--- config.mk ---
export PLATFORM = asap7
export DESIGN_NAME = ifft_ram_ctrl
export DESIGN_NICKNAME = d
export VERILOG_FILES = /design/src/rtl/ifft_pkg.sv /design/src/rtl/ifft_bitrev.sv /design/src/rtl/ifft_ram_ctrl.sv
export SDC_FILE = /design/constraint.sdc
export NUM_CORES = 1
export LEC_CHECK = 0
export BUFFER_PORTS_ARGS = -buffer_cell BUFx2_ASAP7_75t_R
export CORE_ASPECT_RATIO = 1.5
export CORE_UTILIZATION = 41
export CORNER = TC
export CTS_CLUSTER_SIZE = 40
export DETAILED_ROUTE_END_ITERATION = 6
export PLACE_DENSITY = 0.94
export SYNTH_ARGS = -nofsm -noshare
export SYNTH_HDL_FRONTEND = slang
export SYNTH_SLANG_ARGS = --single-unit
--- constraint.sdc ---
# times in ps, capacitances in fF
create_clock -name clk -period 390 [get_ports clk]
set_input_delay 39 -clock clk [delete_from_list [all_inputs] [get_ports clk]]
set_output_delay 39 -clock clk [all_outputs]
set_load 2 [all_outputs]
--- src/rtl/ifft_pkg.sv ---
// Shared constants, state encoding and address bit-reversal for the 16-point IFFT datapath.
// Consumed by ifft_ram_ctrl, ifft_bitrev and the butterfly core.
package ifft_pkg;

  localparam int IFFT_ADDR_WIDTH = 4;
  localparam int IFFT_DEPTH      = 1 << IFFT_ADDR_WIDTH;

  typedef enum logic [1:0] {
    ST_IDLE   = 2'd0,
    ST_LOAD   = 2'd1,
    ST_PROC   = 2'd2,
    ST_UNLOAD = 2'd3
  } state_e;

  function automatic logic [IFFT_ADDR_WIDTH-1:0] bitrev(input logic [IFFT_ADDR_WIDTH-1:0] a);
    logic [IFFT_ADDR_WIDTH-1:0] r;
    for (int i = 0; i < IFFT_ADDR_WIDTH; i++) r[i] = a[IFFT_ADDR_WIDTH-1-i];
    return r;
  endfunction

endpackage

--- src/rtl/ifft_bitrev.sv ---
// Combinational address bit-reverser; maps the linear unload count onto the
// in-place DIF result order. Instantiated only when IFFT_BITREV_UNLOAD_EN is defined.
module ifft_bitrev
  import ifft_pkg::*;
#(
  parameter int ADDR_WIDTH = IFFT_ADDR_WIDTH
) (
  input  logic [ADDR_WIDTH-1:0] addr_i,
  output logic [ADDR_WIDTH-1:0] addr_o
);

  for (genvar i = 0; i < ADDR_WIDTH; i++) begin : g_rev
    assign addr_o[i] = addr_i[ADDR_WIDTH-1-i];
  end

endmodule

--- src/rtl/ifft_ram_ctrl.sv ---
// Frame sequencer and RAM port arbiter for the IFFT working RAM: load, process, unload.
// Define IFFT_BITREV_UNLOAD_EN to unload in bit-reversed address order.
module ifft_ram_ctrl
  import ifft_pkg::*;
#(
  parameter int DATA_WIDTH = 16,
  parameter int ADDR_WIDTH = IFFT_ADDR_WIDTH,
  parameter int DEPTH      = IFFT_DEPTH
) (
  input  logic                  clk,
  input  logic                  rst,
  input  logic                  in_valid,
  output logic                  in_ready,
  input  logic [DATA_WIDTH-1:0] in_data,
  output logic                  core_start,
  input  logic                  core_done,
  input  logic                  core_wr_en,
  input  logic [ADDR_WIDTH-1:0] core_wr_add,
  input  logic [ADDR_WIDTH-1:0] core_rd_add,
  output logic                  ram_wr_en,
  output logic [ADDR_WIDTH-1:0] ram_wr_add,
  output logic [ADDR_WIDTH-1:0] ram_rd_add,
  output logic [DATA_WIDTH-1:0] ram_wdata,
  input  logic [DATA_WIDTH-1:0] ram_rdata,
  output logic                  out_valid,
  input  logic                  out_ready,
  output logic [DATA_WIDTH-1:0] out_data,
  output logic                  frame_done,
  output logic                  busy
);

  localparam logic [ADDR_WIDTH-1:0] CNT_LAST = ADDR_WIDTH'(DEPTH - 1);

  state_e                state_q, state_d;
  logic [ADDR_WIDTH-1:0] cnt_q, cnt_d;
  logic                  core_start_q, core_start_d;
  logic                  frame_done_q, frame_done_d;
  logic [ADDR_WIDTH-1:0] unload_addr;
  logic                  load_fire;

`ifdef IFFT_BITREV_UNLOAD_EN
  ifft_bitrev #(.ADDR_WIDTH(ADDR_WIDTH)) u_bitrev (
    .addr_i (cnt_q),
    .addr_o (unload_addr)
  );
`else
  assign unload_addr = cnt_q;
`endif

  // in_ready is gated by rst so the upstream handshake is dead while reset is held.
  assign in_ready   = rst && ((state_q == ST_IDLE) || (state_q == ST_LOAD));
  assign load_fire  = in_ready && in_valid;
  assign busy       = (state_q != ST_IDLE);
  assign core_start = core_start_q;
  assign frame_done = frame_done_q;

  always_comb begin
    // NOTE: every output of this block gets a default first, so no path can infer a latch.
    state_d      = state_q;
    cnt_d        = cnt_q;
    core_start_d = 1'b0;
    frame_done_d = 1'b0;
    ram_wr_en    = 1'b0;
    ram_wr_add   = cnt_q;
    ram_rd_add   = '0;
    ram_wdata    = '0;
    out_valid    = 1'b0;
    out_data     = '0;

    unique case (state_q)
      ST_IDLE, ST_LOAD: begin
        if (load_fire) begin
          ram_wr_en = 1'b1;
          ram_wdata = in_data;
          cnt_d     = cnt_q + ADDR_WIDTH'(1);
          state_d   = ST_LOAD;
          if (cnt_q == CNT_LAST) begin
            state_d      = ST_PROC;
            core_start_d = 1'b1;
          end
        end
      end
      ST_PROC: begin
        ram_wr_en  = core_wr_en;
        ram_wr_add = core_wr_add;
        ram_rd_add = core_rd_add;
        if (core_done) begin
          state_d = ST_UNLOAD;
          cnt_d   = '0;
        end
      end
      ST_UNLOAD: begin
        ram_rd_add = unload_addr;
        out_valid  = 1'b1;
        out_data   = ram_rdata;
        if (out_ready) begin
          cnt_d = cnt_q + ADDR_WIDTH'(1);
          if (cnt_q == CNT_LAST) begin
            state_d      = ST_IDLE;
            frame_done_d = 1'b1;
            cnt_d        = '0;
          end
        end
      end
      default: state_d = ST_IDLE;
    endcase
  end

  // NOTE: state registers use non-blocking assignments and clear asynchronously; the RAM
  // contents are not reset, a frame is simply reloaded from address 0.
  always_ff @(posedge clk or negedge rst) begin
    if (!rst) begin
      state_q      <= ST_IDLE;
      cnt_q        <= '0;
      core_start_q <= 1'b0;
      frame_done_q <= 1'b0;
    end else begin
      state_q      <= state_d;
      cnt_q        <= cnt_d;
      core_start_q <= core_start_d;
      frame_done_q <= frame_done_d;
    end
  end

endmodule

Word-level counts from Yosys, hierarchy flattened
Cells that the tools add are included.
Word-level totals
  register bits: 8
  input bits: 46
  output and inout bits: 46
  word-level logic and storage cells: 45
Cells by class
  $add $sub $neg: 1
  eq/ne operators: 8
  muxes and demuxes: 24
  reductions and logical operators: 8
Operator list (number)
  $mux 16: 3
  $mux 4: 5
  $pmux 4 s3: 1
  $mux 2: 5
  $ne 2x2->1 const B: 4
  $pmux 4 s2: 1
  $mux 1: 7
  $pmux 2 s3: 1
  $add 4x1->4 const B: 1
  $eq 2x2->1 const B: 2
  $eq 4x4->1 const B: 1
  $reduce_and 4->1: 1
  $reduce_and 3->1: 1
  $eq 2x1->1 const B: 1
  $logic_and 1x1->1: 2
  $logic_not 2->1: 1
  $pmux 1 s2: 1
  $reduce_bool 2->1: 1
  $reduce_or 2->1: 1
  $logic_or 1x1->1: 1

Logic depth before layout (Yosys ltp)
Gate-level depths: netlist of run 1.
  depth after elaboration: 6
  gate-level depth with buffers: 6

Worst setup path after synthesis of run 1
Ideal clock, no wire load.
  kind: flip-flop to output port
  start: register state_q[0]
  end: output port out_data[0]
  arrival: 188.3 ps
  data required time: 351.0 ps
  setup slack: 162.7 ps
  stages on the path, launching flop included: 5
  path buffers: 2
  path through: DFFASRHQNx1 > BUFx3 > NOR2x1 > BUFx3 > AND2x2
Between the ends
  word-level cells in the longest chain between the ends: 2
Ends and longest elaborated chain
  start, declared: RTL line ifft_ram_ctrl.sv:34  | state_e state_q, state_d;
  start signal, assigned: RTL line ifft_ram_ctrl.sv:118  | state_q <= state_d;
  $eq 2x2->1: RTL line ifft_ram_ctrl.sv:70  | unique case (state_q)
  $mux 16: RTL line ifft_ram_ctrl.sv:70
  end, declared: RTL line ifft_ram_ctrl.sv:27  | output logic [DATA_WIDTH-1:0] out_data,
Every way passes these cells.

Worst setup path after layout of run 1
  start: register state_q[0]
  end: output port out_data[7]
Same word-level chain as after synthesis.

==> results.txt, run 1 <==
----------------------------------------------------
[Placement]
  Buffers on Ports ... 91
  Final HPWL from detailed placement ... 348.7 um
  RD Place Congestion ... 0.5109

[Setup path]
  Required time of the critical path ... 351 ps
  Critical path depth ... 3
  Startpoint Class ... flip-flop
  Startpoint of the worst-slack reg-to-reg timing path ... state_q[0]$_DFFE_PN0P_
  CP cell instances ... NOR2x1 > AND2x2 > BUFx2
  Critical path class ... flip-flop to output pin
  Crit end category ... output pin
  CP top delay family ... simple AND/OR/NAND/NOR gates
  Critical path startpoint ... state_q[0]$_DFFE_PN0P_
  Slowest stage cell, crit path ... DFFASRHQNx1_ASAP7_75t_R
  Reg2reg path depth ... 4
  Buffering stage count on the worst path with inverters included ... 1
  Data arrival time of the critical path ... 281 ps
  Delay of the slowest cell on the worst path ... 99 ps
  Maximum net fanout on the critical path ... 19

[CTS]
  Number of buffers added for setup after CTS ... 0
  Buffer cell driving the clock tree root ... BUFx2_ASAP7_75t_R
  Number of clock sinks ... 8
  H-tree levels ... 1
  Number of buffers inserted for hold repair after clock tree synthesis ... 1
  Number of clock buffers inserted by TritonCTS ... 3
  TritonCTS clock tree ... done
  Maximum clock path buffer count ... 2
  Resized cells post-CTS ... 0
  Worst skew pair latency ... 38 ps
  Clock transition time at the flip-flop clock pins of the worst setup and hold paths ... 16 ps

[Global routing]
  Number of global-route vias before repair ... 1,285
  Largest net degree at the start of global routing ... 20
  First-pass GRT wire length ... 603 um
  Combined global-route utilization of all metal layers ... 8.550%
  Remaining global-route overflow ... 0

[Synthesis]
  Sequential area share after synthesis ... 25.49%
  Ys async rst share ... 100.0%
  Number of storage elements in the synthesis netlist ... 8
  Cell count after synthesis ... 107
  Predominant post-synthesis flop cell ... DFFASRHQNx1_ASAP7_75t_R
  Count of different cell masters after synthesis ... 24
  Yosys warning total ... 1
  Mapped cell area ... 11.90 sq um
  Synth Area per Inst ... 0.1112 sq um

[Power and ir drop]
  LEAKAGE ... 17.83 nW
  Internal power ... 129.0 uW
  Highest ir drop seen on vdd ... 3.198 mV
  Switching share of power ... 45.61%
  Total power density per cell area ... 11,960 nW/um^2
  Fraction of power consumed by the clock network ... 6.7%
  Flop pwr share ... 22.7%
  Share of total power in combinational logic ... 70.6%
  Power after layout ... 237.2 uW
  P_sw ... 108.2 uW

[Drt]
  Initial DRC Count ... 18
  DR DRC count ... 0
  Antenna violation net count after detailed routing ... 0
  Aggregate routed wire length ... 390 um
  Vias ... 1,340
  Number of detailed-route iterations in the first pass ... 2
  M4 Wirelength ... 49 um
  Highest routing layer actually used ... M5
  Wl on M2 ... 123 um
  Number of vias per cell ... 5.360
  Wirelength per Cell ... 1.560 um
  M3 wirelength from detailed routing ... 181 um

[Die]
  Die Wd ... 6.398 um
  Initial core utilization ... 42.50%
  Die height ... 8.597 um
  Overall die area ... 55.00 sq um
  Top-level I/O count ... 92
  Area of the core region ... 27.99 sq um
  Row Count ... 24

[Timing]
  Number of endpoints with negative hold slack in the final report ... 0
  Final Max Tran Viols ... 0
  Minimum period implied by the final worst setup slack ... 319.6 ps
  Setup repair after global routing missed its margin ... false
  Clock tree skew after final layout ... 2.127 ps
  Worst slew margin relative to its limit ... 61.88%
  Final Cycle Share ... 81.95%
  Total Neg Setup Slack ... 0 ps
  Transition time of the tightest slew-check pin ... 122.0 ps
  Final setup violating endpoints ... 0
  Timing-limited maximum frequency ... 3129 MHz

[Hold path]
  Worst hold path type ... input pin to asynchronous set/reset pin

[Layout]
  Highest-count cells in the layout ignoring fill and taps ... BUFx2_ASAP7_75t_R (95), AND2x2_ASAP7_75t_R (36), NAND2x1_ASAP7_75t_R (9)
  Most common cell after layout, fill and taps aside ... BUFx2_ASAP7_75t_R
  Fraction of layout cells with a size suffix above 1 ... 70.79%
  Count of inserted antenna diode cells ... 0
  Number of nets in the layout ... 250
  Area delta synth->final ... 66.67%

[Job]
  Max-capacitance violation count ... 0

[Outcome]
  Result of the run ... finished, final reports clean

----------------------------------------------------
## cell type report
class	instances	area (sq um)
Timing Repair Buffer	92	6.707
Tie cell	8	0.3499
Clock buffer	3	0.2187
Inverter	9	0.4374
Tap cell	48	1.400
Fill cell	150	8.165
Multi-Input combinational cell	82	7.684
Sequential cell	8	3.033
## registers in the layout, indices dropped and copies added (netlist names)
name,flops
cnt_q,4
state_q,2
core_start,1
frame_done,1
## cell families after synthesis
| group | count (synthesis) | synth area share, % |
|---|---|---|
| and+or+nand+nor | 60 | 44.49 |
| AOI/OAI and AO/OA | 22 | 20.10 |
| DFF | 8 | 25.49 |
| buffers and inverters | 16 | 9.559 |
| other | 1 | 0.3676 |
## stage by stage
| stage | util [%] | hold WS (ps) | area [sq um] | setup slack [ps] | instances |
|---|---|---|---|---|---|
| 2_1_floorplan | - | 17.84 | 12.20 | 162.7 | 114 |
| 3_3_place_gp | 69.79 | 41.83 | 19.54 | 114.6 | 246 |
| 3_5_place_dp | 69.79 | 42.02 | 19.54 | 112.6 | 246 |
| 4_1_cts | 70.83 | 14.95 | 19.83 | 70.57 | 250 |
| 5_1_grt | 70.83 | 13.54 | 19.83 | 60.75 | 250 |
| 6_report | 70.83 | 15.34 | 19.83 | 70.40 | 250 |
## worst paths after layout
| check | endpoint | slack (ps) |
|---|---|---|
| setup / recovery | out_data[7] | 70 |
| hold / removal | cnt_q[2]$_DFFE_PN0P_ | 15 |
| setup reg to reg | cnt_q[2]$_DFFE_PN0P_ | 110 |
| hold reg to reg | cnt_q[3]$_DFFE_PN0P_ | 88 |
| max in group asynchronous | frame_done$_DFF_PN0_ | 359 |
| min in group clk | frame_done$_DFF_PN0_ | 21 |
## synthesized netlist by cell type (2+ instances only)
library cell              n  share of area [%]
AND2x2_ASAP7_75t_R       36                 26
AND3x1_ASAP7_75t_R        6                4.4
AO21x1_ASAP7_75t_R        8                5.9
BUFx2_ASAP7_75t_R         2                1.2
BUFx3_ASAP7_75t_R         3                2.2
BUFx6f_ASAP7_75t_R        2                2.5
DFFASRHQNx1_ASAP7_75t_R   8                 25
INVx1_ASAP7_75t_R         8                2.9
NAND2x1_ASAP7_75t_R       9                6.6
NOR2x1_ASAP7_75t_R        2                1.5
OA211x2_ASAP7_75t_R       5                4.9
OA21x2_ASAP7_75t_R        3                2.6
OR3x1_ASAP7_75t_R         3                2.2
OR4x1_ASAP7_75t_R         2                1.7
## layer usage
layer | global-route usage (%) | vias up
M1 | - | 532
M2 | 17.00 | 631
M3 | 16.00 | 131
M4 | 3.346 | 46
M5 | 5.539 | 0
M6 | 0 | 0
M7 | 0 | -
## worst register-to-register path, stage delays in order, from the launching register on
cell	delay (ps)
DFFASRHQNx1_ASAP7_75t_R	98
NOR2x1_ASAP7_75t_R	79
AO21x1_ASAP7_75t_R	38
AND4x1_ASAP7_75t_R	31
AO21x2_ASAP7_75t_R	17
## power groups by stage
stage / Clock (mW) / Sequential, mW / Combinational (mW)
finish: 0.0159 / 0.0538 / 0.167
detailed placement: 0 / 0.0540 / 0.168
floorplan: 0 / 0.0451 / 0.132
global placement: 0 / 0.0538 / 0.167
global route: 0.0172 / 0.0547 / 0.175
CTS: 0.0163 / 0.0536 / 0.169
No activity file was read; power rests on OpenSTA's default activity.
==> inputs of run 2 (changes only) <==
Settings changed: CORE_UTILIZATION 41 to 38, PLACE_DENSITY 0.94 to 0.88.
Clock period 390 ps to 310 ps, I/O delays scaled along.
==> results.txt, run 2 (same netlist as run 1, synthesis figures left out) <==
----------------------------------------------------
[Global routing]
  Combined global-route utilization of all metal layers ... 8.150%
  Largest net degree at the start of global routing ... 20
  Number of global-route vias before repair ... 1,331
  Remaining global-route overflow ... 0
  First-pass GRT wire length ... 604 um

[Setup path]
  Critical path class ... flip-flop to output pin
  Startpoint Class ... flip-flop
  CP top delay family ... flip-flops
  Crit end category ... output pin
  CP cell instances ... INVx1 > NAND2x1 > OA211x2 > BUFx2
  Data arrival time of the critical path ... 236 ps
  Slowest stage cell, crit path ... DFFASRHQNx1_ASAP7_75t_R
  Required time of the critical path ... 279 ps
  Delay of the slowest cell on the worst path ... 74 ps
  Maximum net fanout on the critical path ... 9
  Buffering stage count on the worst path with inverters included ... 2

[Placement]
  RD Place Congestion ... 0.5037
  Final HPWL from detailed placement ... 345.3 um
  Buffers on Ports ... 91
  Inst Count DP ... 252
  Pre-CTS setup slack ... 75.89 ps

[Layout]
  Post-layout instance count excluding filler cells ... 256
  Fraction of layout cells with a size suffix above 1 ... 71.36%
  Most common cell after layout, fill and taps aside ... BUFx2_ASAP7_75t_R
  Count of inserted antenna diode cells ... 0
  Number of nets in the layout ... 254
  Highest-count cells in the layout ignoring fill and taps ... BUFx2_ASAP7_75t_R (95), AND2x2_ASAP7_75t_R (36), NAND2x1_ASAP7_75t_R (9)
  Number of flip-flops under the largest register name ... 4
  End-of-flow core utilization ... 66.10%
  Area delta synth->final ... 70.10%
  Regs by FF count ... cnt_q x4, state_q x2
  Top register by number of flip-flops ... cnt_q

[Drt]
  Vias ... 1,316
  Number of vias per cell ... 5.141
  Initial DRC Count ... 19
  DR DRC count ... 0
  Aggregate routed wire length ... 383 um
  M3 wirelength from detailed routing ... 180 um
  Number of detailed-route iterations in the first pass ... 3
  Wirelength per Cell ... 1.496 um
  M4 Wirelength ... 44 um
  Antenna violation net count after detailed routing ... 0
  Wl on M2 ... 121 um

[Timing]
  Minimum period implied by the final worst setup slack ... 267.0 ps
  Setup repair after global routing missed its margin ... false
  Final setup violating endpoints ... 0
  Final Max Tran Viols ... 0
  Hold slack ... 8.271 ps
  Number of endpoints with negative hold slack in the final report ... 0
  Worst path setup slack after routing ... 43.03 ps
  Total Neg Setup Slack ... 0 ps
  Timing-limited maximum frequency ... 3746 MHz
  Final Cycle Share ... 86.12%
  Clock tree skew after final layout ... 2.161 ps
  Transition time of the tightest slew-check pin ... 76.33 ps
  Worst slew margin relative to its limit ... 76.15%

[CTS]
  Number of clock sinks ... 8
  Clock transition time at the flip-flop clock pins of the worst setup and hold paths ... 15 ps
  TritonCTS clock tree ... done
  Worst skew pair latency ... 37 ps
  Buffer cell driving the clock tree root ... BUFx2_ASAP7_75t_R
  Number of buffers added for setup after CTS ... 0
  Number of clock buffers inserted by TritonCTS ... 3
  Maximum clock path buffer count ... 2
  H-tree levels ... 1
  Resized cells post-CTS ... 0

[Die]
  Area of the core region ... 30.62 sq um
  Row Count ... 25
  Top-level I/O count ... 92
  Initial core utilization ... 38.86%
  Die height ... 8.852 um
  Overall die area ... 58.14 sq um
  Die Wd ... 6.568 um

[Hold path]
  Worst hold path type ... input pin to asynchronous set/reset pin

[Outcome]
  Result of the run ... finished, final reports clean

[Power and ir drop]
  Highest ir drop seen on vdd ... 4.626 mV
  LEAKAGE ... 18.41 nW
  Total power density per cell area ... 15,090 nW/um^2

[Job]
  Max-capacitance violation count ... 0

----------------------------------------------------
[run 2: changes by cell type in the layout (fill, tap and decap cells not counted)]
cell               before  now
BUFx3_ASAP7_75t_R       0    4
[run 2: final timing paths]
| path | startpoint | end | slack, ps | cells after the start |
|---|---|---|---|---|
| min in group clk | out_ready | frame_done$_DFF_PN0_ | 13 | 2 |
| worst max register to register | state_q[1]$_DFFE_PN0P_ | cnt_q[2]$_DFFE_PN0P_ | 75 | 6 |
| worst min-delay path | rst | cnt_q[3]$_DFFE_PN0P_ | 8 | 2 |
| max in group asynchronous | rst | cnt_q[0]$_DFFE_PN0P_ | 287 | 2 |
| worst min register to register | cnt_q[3]$_DFFE_PN0P_ | cnt_q[3]$_DFFE_PN0P_ | 88 | 2 |
| worst max-delay path | state_q[0]$_DFFE_PN0P_ | ram_rd_add[1] | 43 | 4 |
[run 2: stage by stage]
step                      area (sq um)  total power [mW]
after floorplan                  12.20            0.2227
after global placement           19.95            0.2849
after detailed placement         19.95            0.2873
after CTS                        20.24            0.3071
after global routing             20.24            0.3182
final                            20.24            0.3054
[run 2: where the power goes]
part           internal [mW]  switching, mW
clock network        0.00987        0.00961
registers             0.0440         0.0155
logic                  0.115          0.112
[run 2: final cells by class]
class	instances	area (sq um)
well taps	50	1.458
tie cells	8	0.3499
repair buffers	96	7.057
flip-flops and latches	8	3.033
clock buffers	3	0.2187
multi-input cells	82	7.684
inverters	9	0.4374
fillers	162	10.38
[run 2: metal layers]
metal  GRT usage (%)  share of wire, %
M4             2.509                11
M2             15.17                32
M6                 0                 0
M5             5.882               9.7
M7                 0                 0
M3             16.24                47
[run 2: what timing repair did]
action | in CTS | in global routing
hold buffers | 1 | 0
hold endpoints to repair | 8 | 0
endpoints found under the setup margin | 0 | 0
[run 2: worst reg2reg max path, stage delays in order (launching register included)]
cell and delay [ps]:
DFFASRHQNx1_ASAP7_75t_R 61, BUFx3_ASAP7_75t_R 33, NOR2x1_ASAP7_75t_R 14, BUFx3_ASAP7_75t_R 34
AO21x1_ASAP7_75t_R 29, AND4x1_ASAP7_75t_R 31, AO21x2_ASAP7_75t_R 17
==> inputs of run 3 (changes only) <==
Settings changed: CELL_PAD_IN_SITES_DETAIL_PLACEMENT set to 0, CELL_PAD_IN_SITES_GLOBAL_PLACEMENT set to 1, CORE_UTILIZATION 38 to 25, SYNTH_HIERARCHICAL set to 1, SYNTH_MINIMUM_KEEP_SIZE set to 0.
==> results.txt, run 3 <==
----------------------------------------------------
[Global routing]
  Largest net degree at the start of global routing ... 18
  Number of global-route vias before repair ... 1,298
  First-pass GRT wire length ... 589 um
  Combined global-route utilization of all metal layers ... 5.605%
  Remaining global-route overflow ... 0

[Synthesis]
  Area share of the largest cell type after synthesis ... 26.47%
  Synth Area per Inst ... 0.1112 sq um
  Mapped cell area ... 11.90 sq um
  Predominant post-synthesis flop cell ... DFFASRHQNx1_ASAP7_75t_R
  Count of different cell masters after synthesis ... 24
  Post-synth top cells ... AND2x2_ASAP7_75t_R (36), NAND2x1_ASAP7_75t_R (9), AO21x1_ASAP7_75t_R (8), DFFASRHQNx1_ASAP7_75t_R (8), INVx1_ASAP7_75t_R (8)
  Library cell with the largest summed area after synthesis ... AND2x2_ASAP7_75t_R
  Dominant cell by count in the synthesized netlist ... AND2x2_ASAP7_75t_R
  Sequential area share after synthesis ... 25.49%
  Yosys warning total ... 32
  Cell count after synthesis ... 107
  Area contributors post-synth ... AND2x2_ASAP7_75t_R (26%), DFFASRHQNx1_ASAP7_75t_R (25%), NAND2x1_ASAP7_75t_R (6.6%), AO21x1_ASAP7_75t_R (5.9%), OA211x2_ASAP7_75t_R (4.9%)
  Ys async rst share ... 100.0%
  Number of storage elements in the synthesis netlist ... 8

[Die]
  Die height ... 10.45 um
  Area of the core region ... 45.05 sq um
  Initial core utilization ... 26.41%
  Top-level I/O count ... 92
  Overall die area ... 79.74 sq um
  Die Wd ... 7.632 um
  Row Count ... 30

[Drt]
  Aggregate routed wire length ... 377 um
  Number of detailed-route iterations in the first pass ... 2
  M3 wirelength from detailed routing ... 161 um
  DR DRC count ... 0
  M4 Wirelength ... 59 um
  Number of vias per cell ... 5.026
  Wl on M2 ... 120 um
  Initial DRC Count ... 15
  Antenna violation net count after detailed routing ... 0
  Highest routing layer actually used ... M5
  Vias ... 1,332
  Wirelength per Cell ... 1.423 um

[Layout]
  Fraction of layout cells with a size suffix above 1 ... 71.22%
  Post-layout instance count excluding filler cells ... 265
  Number of nets in the layout ... 253
  Top register by number of flip-flops ... cnt_q
  Most common cell after layout, fill and taps aside ... BUFx2_ASAP7_75t_R
  Number of flip-flops under the largest register name ... 4
  Highest-count cells in the layout ignoring fill and taps ... BUFx2_ASAP7_75t_R (95), AND2x2_ASAP7_75t_R (36), NAND2x1_ASAP7_75t_R (9)
  Regs by FF count ... cnt_q x4, state_q x2
  Count of inserted antenna diode cells ... 0
  Area delta synth->final ... 71.82%

[CTS]
  Worst skew pair latency ... 38 ps
  Number of clock sinks ... 8
  Number of buffers added for setup after CTS ... 0
  Buffer cell driving the clock tree root ... BUFx2_ASAP7_75t_R
  H-tree levels ... 1
  Number of clock buffers inserted by TritonCTS ... 3
  Clock transition time at the flip-flop clock pins of the worst setup and hold paths ... 16 ps
  Maximum clock path buffer count ... 2
  TritonCTS clock tree ... done

[Setup path]
  Data arrival time of the critical path ... 265 ps
  Required time of the critical path ... 279 ps
  Maximum net fanout on the critical path ... 16
  Startpoint Class ... flip-flop
  Reg2reg path depth ... 4
  Crit end category ... output pin
  Critical path class ... flip-flop to output pin

[Job]
  Max-capacitance violation count ... 0

[Placement]
  Inst Count DP ... 261
  RD Place Congestion ... 0.4757
  Buffers on Ports ... 91
  Final HPWL from detailed placement ... 334.8 um

[Timing]
  Worst slew margin relative to its limit ... 71.68%
  Final Cycle Share ... 95.41%
  Number of endpoints with negative hold slack in the final report ... 0
  Timing-limited maximum frequency ... 3381 MHz
  Total Neg Setup Slack ... 0 ps
  Setup repair after global routing missed its margin ... false
  Minimum period implied by the final worst setup slack ... 295.8 ps
  Transition time of the tightest slew-check pin ... 90.61 ps
  Clock tree skew after final layout ... 2.333 ps
  Final Max Tran Viols ... 0
  Final setup violating endpoints ... 0

[Outcome]
  Result of the run ... finished, final reports clean

[Power and ir drop]
  Total power density per cell area ... 14,790 nW/um^2
  LEAKAGE ... 18.28 nW
  Highest ir drop seen on vdd ... 6.537 mV

[Hold path]
  Worst hold path type ... input pin to asynchronous set/reset pin

----------------------------------------------------
[run 3: stage by stage]
step           total power, mW  area [sq um]  utilization [%]  hold slack (ps)  setup WS [ps]
2_1_floorplan           0.2227         12.20                -            9.837          89.36
6_report                0.3023         20.44            45.37            5.814          14.24
4_1_cts                 0.3052         20.44            45.37            6.242          12.27
5_1_grt                 0.3156         20.44            45.37            5.177          2.446
3_3_place_gp            0.2841         20.15            44.72            34.84          57.07
3_5_place_dp            0.2847         20.15            44.72            35.01          56.36
[run 3: path summary, 6_finish.rpt]
| kind | from | end | slack, ps |
|---|---|---|---|
| setup / recovery | state_q[1]$_DFFE_PN0P_ | ram_wdata[13] | 14 |
| hold / removal | rst | frame_done$_DFF_PN0_ | 6 |
| setup reg to reg | state_q[1]$_DFFE_PN0P_ | cnt_q[1]$_DFFE_PN0P_ | 59 |
| hold reg to reg | cnt_q[3]$_DFFE_PN0P_ | cnt_q[3]$_DFFE_PN0P_ | 84 |
| max in group asynchronous | rst | state_q[0]$_DFFE_PN0P_ | 287 |
| min in group clk | out_ready | frame_done$_DFF_PN0_ | 12 |
[run 3: cell families after synthesis]
| logic type | share of synthesized area, % |
|---|---|
| AND/OR/NAND/NOR | 44.49 |
| AO/OA/AOI/OAI | 20.10 |
| buffers and inverters | 9.559 |
| flip-flops | 25.49 |
| other | 0.3676 |
[run 3: final cells by class]
cell class	count	area, sq um
well taps	60	1.750
multi-input cells	82	7.684
inverters	9	0.4374
flip-flops and latches	8	3.033
repair buffers	95	6.969
fillers	268	24.61
clock buffers	3	0.2187
tie cells	8	0.3499
[run 3: power by group]
group / leakage, nW / switching (mW) / internal, mW
registers: 1.36 / 0.0220 / 0.0440
logic: 16.7 / 0.103 / 0.112
clock network: 0.205 / 0.0104 / 0.00991
total: 18.3 / 0.136 / 0.166
[run 3: what timing repair did]
action	4_1_cts	5_1_grt
gates resized for setup	0	0
hold buffers	1	0
hold endpoints to repair	8	0
[run 3: critical path: stages (launching register included)]
cell	delay [ps]
DFFASRHQNx1_ASAP7_75t_R	95
AND3x1_ASAP7_75t_R	49
BUFx3_ASAP7_75t_R	35
AND2x2_ASAP7_75t_R	26
BUFx2_ASAP7_75t_R	20
[run 3: metal layers]
metal,vias to the layer above,global-route usage (%)
M7,-,0
M6,0,0
M5,0,3.315
M4,45,2.683
M3,113,10.67
M2,636,10.89
M1,538,-
